--- src/rtl/const_load_seq.sv ---
// Two-step constant materialiser: writes {imm,16'h0} through the LUI unit,
// then ORs in the low half, with write-port stall support.
module const_load_seq #(
    parameter bit SKIP_ZERO_LOW = 1'b1,
    parameter bit R0_HARDWIRED  = 1'b1
) (
    input  logic        clk,
    input  logic        rst_n,
    input  logic        req_valid,
    output logic        req_ready,
    input  logic [4:0]  req_rd,
    input  logic [31:0] req_value,
    output logic [15:0] lui_imm,
    input  logic [31:0] lui_result,
    output logic        rf_we,
    output logic [4:0]  rf_waddr,
    output logic [31:0] rf_wdata,
    input  logic        rf_busy,
    output logic        busy,
    output logic        done
);

    typedef enum logic [1:0] {IDLE, UPPER, LOWER} state_t;

    state_t      state, state_nxt;
    logic [4:0]  rd_q;
    logic [31:0] val_q;
    logic        done_q, done_nxt;
    logic        accept;

    // Ready is gated by reset so nothing can be accepted while held in reset.
    assign req_ready = rst_n && (state == IDLE);
    assign busy      = (state != IDLE);
    assign done      = done_q;
    assign accept    = req_valid && req_ready;

    always_comb begin
        state_nxt = state;
        done_nxt  = 1'b0;
        rf_we     = 1'b0;
        rf_waddr  = 5'd0;
        rf_wdata  = 32'd0;
        lui_imm   = 16'd0;
        case (state)
            IDLE: begin
                if (accept) begin
                    if (R0_HARDWIRED && (req_rd == 5'd0))
                        done_nxt = 1'b1;
                    else
                        state_nxt = UPPER;
                end
            end
            UPPER: begin
                rf_we    = 1'b1;
                rf_waddr = rd_q;
                rf_wdata = lui_result;
                lui_imm  = val_q[31:16];
                if (!rf_busy) begin
                    if (!SKIP_ZERO_LOW || (val_q[15:0] != 16'd0)) begin
                        state_nxt = LOWER;
                    end else begin
                        state_nxt = IDLE;
                        done_nxt  = 1'b1;
                    end
                end
            end
            LOWER: begin
                rf_we    = 1'b1;
                rf_waddr = rd_q;
                rf_wdata = lui_result | {16'h0000, val_q[15:0]};
                lui_imm  = val_q[31:16];
                if (!rf_busy) begin
                    state_nxt = IDLE;
                    done_nxt  = 1'b1;
                end
            end
            default: state_nxt = IDLE;
        endcase
    end

    always_ff @(posedge clk or negedge rst_n) begin
        if (!rst_n) begin
            state  <= IDLE;
            rd_q   <= 5'd0;
            val_q  <= 32'd0;
            done_q <= 1'b0;
        end else begin
            state  <= state_nxt;
            done_q <= done_nxt;
            if (accept) begin
                rd_q  <= req_rd;
                val_q <= req_value;
            end
        end
    end

endmodule

--- config.mk ---
export PLATFORM = asap7
export DESIGN_NAME = const_load_seq
export DESIGN_NICKNAME = d
export VERILOG_FILES = /design/src/rtl/const_load_seq.sv
export SDC_FILE = /design/constraint.sdc
export NUM_CORES = 1
export LEC_CHECK = 0
export BUFFER_PORTS_ARGS = -buffer_cell BUFx4_ASAP7_75t_R
export CELL_PAD_IN_SITES_DETAIL_PLACEMENT = 1
export CELL_PAD_IN_SITES_GLOBAL_PLACEMENT = 1
export CORE_ASPECT_RATIO = 2
export CORE_UTILIZATION = 35
export CORNER = WC
export DETAILED_ROUTE_END_ITERATION = 10
export PLACE_DENSITY = 0.86
export SETUP_SLACK_MARGIN = 10.0
export SLEW_MARGIN = 15
export SYNTH_ARGS = -nofsm -noshare
export SYNTH_HDL_FRONTEND = slang
export SYNTH_SLANG_ARGS = --single-unit
--- constraint.sdc ---
# times in ps, capacitances in fF
create_clock -name clk -period 390 [get_ports clk]
set_input_delay 19.5 -clock clk [delete_from_list [all_inputs] [get_ports clk]]
set_output_delay 19.5 -clock clk [all_outputs]
set_load 5 [all_outputs]
-- Word level (Yosys, flattened, before mapping)
Index checks and enable logic that the tools add are counted.
- bits of input ports: 73
- word-level logic and storage cells: 35
- memories: 0
- RAM bits: 0
- latch bits: 0
- memory bits (read-only): 0
- register bits: 40
- output and inout bits: 57
- muxes and demuxes: 16
- multipliers: 0
- divide/modulo/power cells: 0
- $lt $le $gt $ge: 0
- shift-type cells: 0
- add/subtract/negate cells: 0
- bitwise logic cells: 1
- reductions and logical operators: 8
- eq/ne operators: 6
- operator list (kind ; number):
    $pmux 32 s2 ; 1
    $or 32x16->32 ; 1
    $mux 16 ; 1
    $reduce_bool 16->1 ; 1
    $mux 2 ; 5
    $ne 2x2->1 const B ; 4
    $mux 1 ; 6
    $pmux 2 s3 ; 1
    $logic_not 5->1 ; 1
    $mux 5 ; 1
    $reduce_and 4->1 ; 1
    $pmux 1 s3 ; 1
    $eq 2x1->1 const B ; 1
    $eq 2x2->1 const B ; 1
    $logic_and 1x1->1 ; 2
    $logic_not 2->1 ; 1
    $reduce_bool 2->1 ; 1
    $reduce_or 2->1 ; 1

-- Longest topological paths before layout
Gate-level depths: netlist of run 1.
- word-level depth: 5
- mapped depth: 6
- gate-level depth less buffers: 5

-- Worst setup path before layout of run 1
No wires, ideal clock.
- path kind: register to output
- from: register state[0]
- to: output port rf_wdata[22]
- path buffers: 1
- stages on the path, launching flop included: 7
- arrival time: 348.5 ps
- required time: 370.5 ps
- path slack: 22.0 ps
- cells stage by stage: DFFASRHQNx1 > INVx1 > AND2x4 > NOR2x2 > INVx2 > BUFx4f > AND2x2
- longest elaborated chain between the ends: 2
- elaborated cells between the ends (all ways): 3
- those cells by class: 2 x eq/ne; 1 x mux
- ends and longest elaborated chain (element ; RTL line ; source):
    from (decl) ; 25 ; state_t state, state_nxt;
    from (signal assigned) ; 88 ; state <= state_nxt;
    $eq 2x2->1 or $eq 2x1->1 (tied branches) ; 44 ; case (state)
    $pmux 32 s2 * ; 44 ;
    to (decl) ; 17 ; output logic [31:0] rf_wdata,
Mark *: on every way between the ends. The rest lies on a longest branch, timed or not.

-- Final worst setup path of run 1
- from: register state[1]
- to: output port rf_wdata[8]
The elaborated chain is that of the path after synthesis.

==> impl_metrics.tcl, run 1 <==
set metrics [dict create \
    io_pins 130 \
    synth_most_common_cell "NOR2x1" \
    final_hold_viol_count 0 \
    row_count 50 \
    cts_sinks 40 \
    crit_type "register to output port" \
    leakage_nw 788 \
    worst_slew_pin_slew_ps 181 \
    cp.arrival_ps 414 \
    crit_required_ps 371 \
    initial_core_util 0.357 \
    layout_setup_ws_ps -43.8 \
    setup_viol 57 \
    path_max_fanout 16 \
    netlist_instances 241 \
    clockBufferDepth 2 \
    synth.distinct_cells 23 \
    drv_slew 0 \
    timing.slew.headroom 0.435 \
    dieArea_um2 139 \
    fmax_mhz 2310 \
    yosys.area.top_type_share 0.462 \
    area.growth.synth_to_final_pct 75.9 \
    diodes 0 \
    fin_nets 539 \
    root_buffer "BUFx4" \
    crit_path_end_kind "output port" \
    clk_pin_slew_ps 34 \
    hold_path_class "primary input to async pin" \
    cp.buffers_inverters 3 \
    drt_iter0_markers 27 \
    pre_cts_ws_ps 26.2 \
    dr.pass1.iters 4 \
    htreeDepth 2 \
    wl_um 1010 \
    rsz0062_at_grt "true" \
    netlist_top_cells_count "NOR2x1, AO21x1, DFFASRHQNx1" \
    async_flop_share 1.00 \
    reg2reg_from "state[0]$_DFFE_PN0P_" \
    die_x_um 8.85 \
    m4WireLength_um 77 \
    reg2regPathDepth 7 \
    io_buffer_count 129 \
    yosysWarningCount 1 \
    avgViaCountPerCell 5.31 \
    synthTopCellsByArea "DFFASRHQNx1, NOR2x1, AO21x1" \
    layout_worst_path_cycle_share 1.11 \
    worstReg2RegEnd "rd_q[1]$_DFFE_PN0P_" \
    min_period_ps 434 \
    die_h_um 15.7 \
    grt_pass1_wl_um 1580 \
    final.setup_skew_ps 4.49 \
    core_um2 91.9 \
    dp_hpwl_um 776 \
    grt_max_degree 41 \
    ys_seq_area_frac 0.462 \
    cts_tree "built" \
    grt_pass1_vias 3289 \
    crit_chain "INVx1 -> AND2x6 -> BUFx5 -> OA21x2 -> AO21x1 -> BUFx4" \
    violations "setup timing" \
    route.detailed.drc 0 \
    clk_latency_ps 81 \
    crit_path_start_kind "register" \
    m2Wirelength_um 274 \
    fin_tns_setup_ps -1849 \
    wl_per_cell_um 1.79 \
    ys_ff_latch 40 \
    slowest_stage "DFFASRHQNx1" \
    cts-buffers-inserted 5 \
    place.gp.congestion 0.533 \
    num_vias 3010 \
    placed_cell_area_um2 50.1 \
    cap_violations 0 \
    critPathTopFamily "buffers and inverters" \
    final_cell_area_um2 57.7 \
    ant_nets 0 \
    drive_gt1_frac 0.548 \
    yosysTopAreaCell "DFFASRHQNx1" \
    pwr_density_cell_mw_per_mm2 8970 \
    total_power_mw 0.518 \
    status "finished, violations left" \
    gr-total-overflow 0 \
    ff2ff_setup_slack_ps -4 \
    critPathMaxStageDelay_ps 93 \
    route.m3.wl_um 568 \
    synthFlopType "DFFASRHQNx1" \
    ir_drop_v 0.00242 \
    grtUsageTotal 0.0919 \
    avgSynthCellArea_um2 0.136 \
    syn_area_um2 32.8 \
]
==> placed cells by master, fill, tap and decap left out, types with 14 or more instances in the layout <==
cell type / instances
TIEHIx1: 40
BUFx4: 96
BUFx2: 50
AND2x2: 14
INVx1: 22
OA21x2: 17
BUFx6f: 35
NOR2x1: 42
NOR2x2: 15
AO21x1: 53
DFFASRHQNx1: 40
==> per-stage QoR <==
stage	hold slack [ps]	cells	util
2_1_floorplan	-8.75	280	-
3_3_place_gp	67.8	506	0.545
3_5_place_dp	68.1	506	0.545
4_1_cts	0.548	560	0.623
5_1_grt	0.0215	567	0.628
6_report	0.707	567	0.628
==> sequential cells by signal, indices dropped and copies added, names as in the netlist <==
register,cells
done,1
rd_q,5
state,2
val_q,32
==> worst max-delay path by stage <==
| stage | startpoint | to | slack (ps) | cells past startpoint |
|---|---|---|---|---|
| 2_1_floorplan | state[0]$_DFFE_PN0P_ | rf_wdata[22] | 22 | 6 |
| 3_3_place_gp | state[0]$_DFFE_PN0P_ | rd_q[1]$_DFFE_PN0P_ | 30 | 6 |
| 3_5_place_dp | state[0]$_DFFE_PN0P_ | rd_q[1]$_DFFE_PN0P_ | 26 | 6 |
| 4_1_cts | state[1]$_DFFE_PN0P_ | rf_wdata[8] | -41 | 6 |
| 5_1_grt | state[1]$_DFFE_PN0P_ | lui_imm[11] | -60 | 6 |
| 6_report | state[1]$_DFFE_PN0P_ | rf_wdata[8] | -44 | 6 |
==> kinds of logic (layout without fill, tap and decap cells) <==
family | Yosys count | after routing | share of synthesized area
other cells | 1 | 40 | 0.00133
buf+inv | 38 | 225 | 0.0809
compound gates | 73 | 73 | 0.205
simple gates | 89 | 89 | 0.251
flops | 40 | 40 | 0.462
==> worst reg2reg max path, stage by stage, from the launching register on <==
cell and delay [ps]:
DFFASRHQNx1 113, BUFx2 47, BUFx2 35, AND3x4 38
AND2x4 37, BUFx4f 44, NAND2x1 24, OA21x2 33
==> cell type report <==
class,instances,area (µm²)
clock buffers,8,0.831
fillers,726,34.1
inverters,24,1.11
multi-input cells,162,16.0
flip-flops and latches,40,15.2
well taps,100,2.92
tie cells,40,1.75
repair buffers,190,19.8
repair inverters,3,0.190
==> what timing repair did <==
| action | CTS | global route |
|---|---|---|
| gates cloned | 4 | 0 |
| setup buffers | 4 | 1 |
| resized for setup | 103 | 0 |
| endpoints found under the setup margin | 54 | 92 |
| endpoints found under the hold margin | 39 | 6 |
| hold buffers | 38 | 6 |
| pin swaps | 12 | 1 |
==> routing by layer <==
layer  GRT usage  share of wire  vias to the layer above
M1             -              -                     1187
M2         0.139           0.27                     1557
M3         0.221           0.56                      173
M4        0.0327          0.076                       93
M5        0.0479          0.092                        0
M6             0              0                        0
M7             0              0                        -
==> where the power goes <==
group          switching [mW]  total (mW)  leakage (nW)  internal (mW)
registers              0.0335       0.163          92.0          0.129
logic                   0.144       0.297           683          0.152
clock network          0.0298      0.0585          13.4         0.0287
total                   0.207       0.518           788          0.310
Note: power is estimated with default switching activity, not from simulation.
==> run 2: changes to the inputs <==
--- a/config.mk
+++ b/config.mk
@@ -13,6 +13,7 @@
 export CORNER = WC
 export DETAILED_ROUTE_END_ITERATION = 10
 export PLACE_DENSITY = 0.86
+export RECOVER_POWER = 100
 export SETUP_SLACK_MARGIN = 10.0
 export SLEW_MARGIN = 15
 export SYNTH_ARGS = -nofsm -noshare
==> impl_metrics.tcl, run 2 (synthesis results as in run 1) <==
set metrics [dict create \
    layout_setup_ws_ps -44.3 \
    regMostFlops "val_q" \
    final_cell_area_um2 57.6 \
    wl_um 1010 \
    reg2regPathDepth 7 \
    crit_path_start "state[1]$_DFFE_PN0P_" \
    fmax_mhz 2300 \
    clockBufferDepth 2 \
    placed_cell_area_um2 50.1 \
    io_pins 130 \
    grt_pass1_wl_um 1580 \
    crit_chain "INVx1 -> AND2x6 -> BUFx5 -> OA21x2 -> AO21x1 -> BUFx4" \
    num_vias 3015 \
    area.growth.synth_to_final_pct 75.7 \
    timing.slew.headroom 0.171 \
    clk_pin_slew_ps 34 \
    clkPwrFrac 0.113 \
    cts_sinks 40 \
    p_int_mw 0.309 \
    violations "setup timing" \
    crit_path_start_kind "register" \
    cp.buffers_inverters 3 \
    p_seq_frac 0.315 \
    diodes 0 \
    place.gp.congestion 0.533 \
    wl_per_cell_um 1.79 \
    leakage_nw 786 \
    reg2reg_from "state[0]$_DFFE_PN0P_" \
    critPathMaxStageDelay_ps 94 \
    io_buffer_count 129 \
    dr.pass1.iters 4 \
    hold_path_class "primary input to register" \
    grtUsageTotal 0.0919 \
    worstReg2RegEnd "rd_q[1]$_DFFE_PN0P_" \
    path_depth 6 \
    cts_tree "built" \
    min_period_ps 434 \
    fin_tns_setup_ps -2274 \
    pwr_density_cell_mw_per_mm2 8980 \
    avgViaCountPerCell 5.32 \
    crit_type "register to output port" \
    core_um2 91.9 \
    cap_violations 0 \
    ir_drop_v 0.00242 \
    gr-total-overflow 0 \
    root_buffer "BUFx4" \
    comb_power_share 0.572 \
    route.detailed.drc 0 \
    final_cell_mix "BUFx4, AO21x1, BUFx2" \
    layout_worst_path_cycle_share 1.11 \
    p_sw_mw 0.207 \
    fill_cells 726 \
    dieArea_um2 139 \
    fin_nets 539 \
    final_hold_viol_count 0 \
    initial_core_util 0.357 \
    dp_hpwl_um 776 \
    top_regs "val_q x32, rd_q x5, state x2" \
    drt_iter0_markers 23 \
    drv_slew 0 \
    path_max_fanout 16 \
    cp.arrival_ps 415 \
    slowest_stage "DFFASRHQNx1" \
    grt_pass1_vias 3289 \
    setup_viol 91 \
    die_x_um 8.85 \
    crit_required_ps 371 \
    cts-buffers-inserted 5 \
    ff2ff_setup_slack_ps -20 \
    ant_nets 0 \
    drive_gt1_frac 0.548 \
    rsz0062_at_grt "true" \
    die_h_um 15.7 \
    crit_path_end_kind "output port" \
    row_count 50 \
    htreeDepth 2 \
    grt_max_degree 41 \
    largest_reg_flops 32 \
    status "finished, violations left" \
    crit_end "rf_wdata[8]" \
    worst_slew_pin_slew_ps 265 \
    final_common_cell "BUFx4" \
    critPathTopFamily "buffers and inverters" \
    clk_latency_ps 80 \
    switching_share 0.401 \
    final.setup_skew_ps 4.10 \
]
==> run 2: cell count changes in the layout (fill, tap and decap cells not counted) <==
cell and change:
BUFx2 +1, AND2x2 +1, BUFx3 -1, AND2x4 -1
==> run 2: worst min-delay path by stage <==
stage / depth (start not counted) / slack [ps] / to / startpoint
after global placement: 2 / 68 / val_q[21]$_DFFE_PN0P_ / req_value[21]
after CTS: 3 / 0.5 / val_q[21]$_DFFE_PN0P_ / req_value[21]
final: 3 / 3 / val_q[8]$_DFFE_PN0P_ / req_value[8]
after floorplan: 0 / -9 / done$_DFF_PN0_ / rst_n
after detailed placement: 2 / 68 / val_q[14]$_DFFE_PN0P_ / req_value[14]
after global routing: 3 / 0.02 / val_q[26]$_DFFE_PN0P_ / req_value[26]
==> run 2: area by class of cell <==
cell class / instances / area [µm²] / area share
Timing Repair Buffer: 190 / 19.8 / 0.343
Multi-Input combinational cell: 162 / 15.9 / 0.276
Sequential cell: 40 / 15.2 / 0.263
Tap cell: 100 / 2.92 / 0.0506
Tie cell: 40 / 1.75 / 0.0303
Inverter: 24 / 1.11 / 0.0192
Clock buffer: 8 / 0.831 / 0.0144
Timing Repair inverter: 3 / 0.190 / 0.00329
==> run 2: power groups by stage <==
stage          Clock [mW]  Combinational, mW  Sequential [mW]
2_1_floorplan           0              0.174            0.157
3_3_place_gp            0              0.250            0.160
3_5_place_dp            0              0.253            0.161
4_1_cts            0.0596              0.296            0.163
5_1_grt            0.0621              0.308            0.165
6_report           0.0586              0.296            0.163
==> run 2: routing by layer <==
layer / GRT usage / wire length (µm) / vias to the layer above
M2: 0.139 / 276 / 1569
M4: 0.0327 / 75 / 93
M5: 0.0479 / 93 / 0
M7: 0 / 0 / -
M6: 0 / 0 / 0
M3: 0.221 / 568 / 166
M1: - / - / 1187
==> run 2: repair_timing <==
action | in CTS | in global routing
pin swaps | 12 | 1
hold buffers | 38 | 6
gates resized for setup | 103 | 0
hold endpoints to repair | 39 | 6
endpoints found under the setup margin | 54 | 92
setup buffers | 4 | 1
cloned | 4 | 0
==> run 2: metrics by stage <==
step | cells | hold WS [ps] | utilization | power (mW) | setup slack, ps
after detailed placement | 506 | 68.1 | 0.545 | 0.414 | 26.2
after CTS | 560 | 0.548 | 0.623 | 0.519 | -41.5
final | 567 | 3.00 | 0.628 | 0.518 | -44.3
after floorplan | 280 | -8.75 | - | 0.331 | 22.0
after global routing | 567 | 0.0218 | 0.628 | 0.535 | -59.9
after global placement | 506 | 67.8 | 0.545 | 0.410 | 30.1
==> run 2: tightest hold or removal path, delay by kind of cell <==
| kind | cells | cell delay (ps) |
|---|---|---|
| buffers and inverters | 2 | 59 |
| AO/OA/AOI/OAI | 1 | 31 |
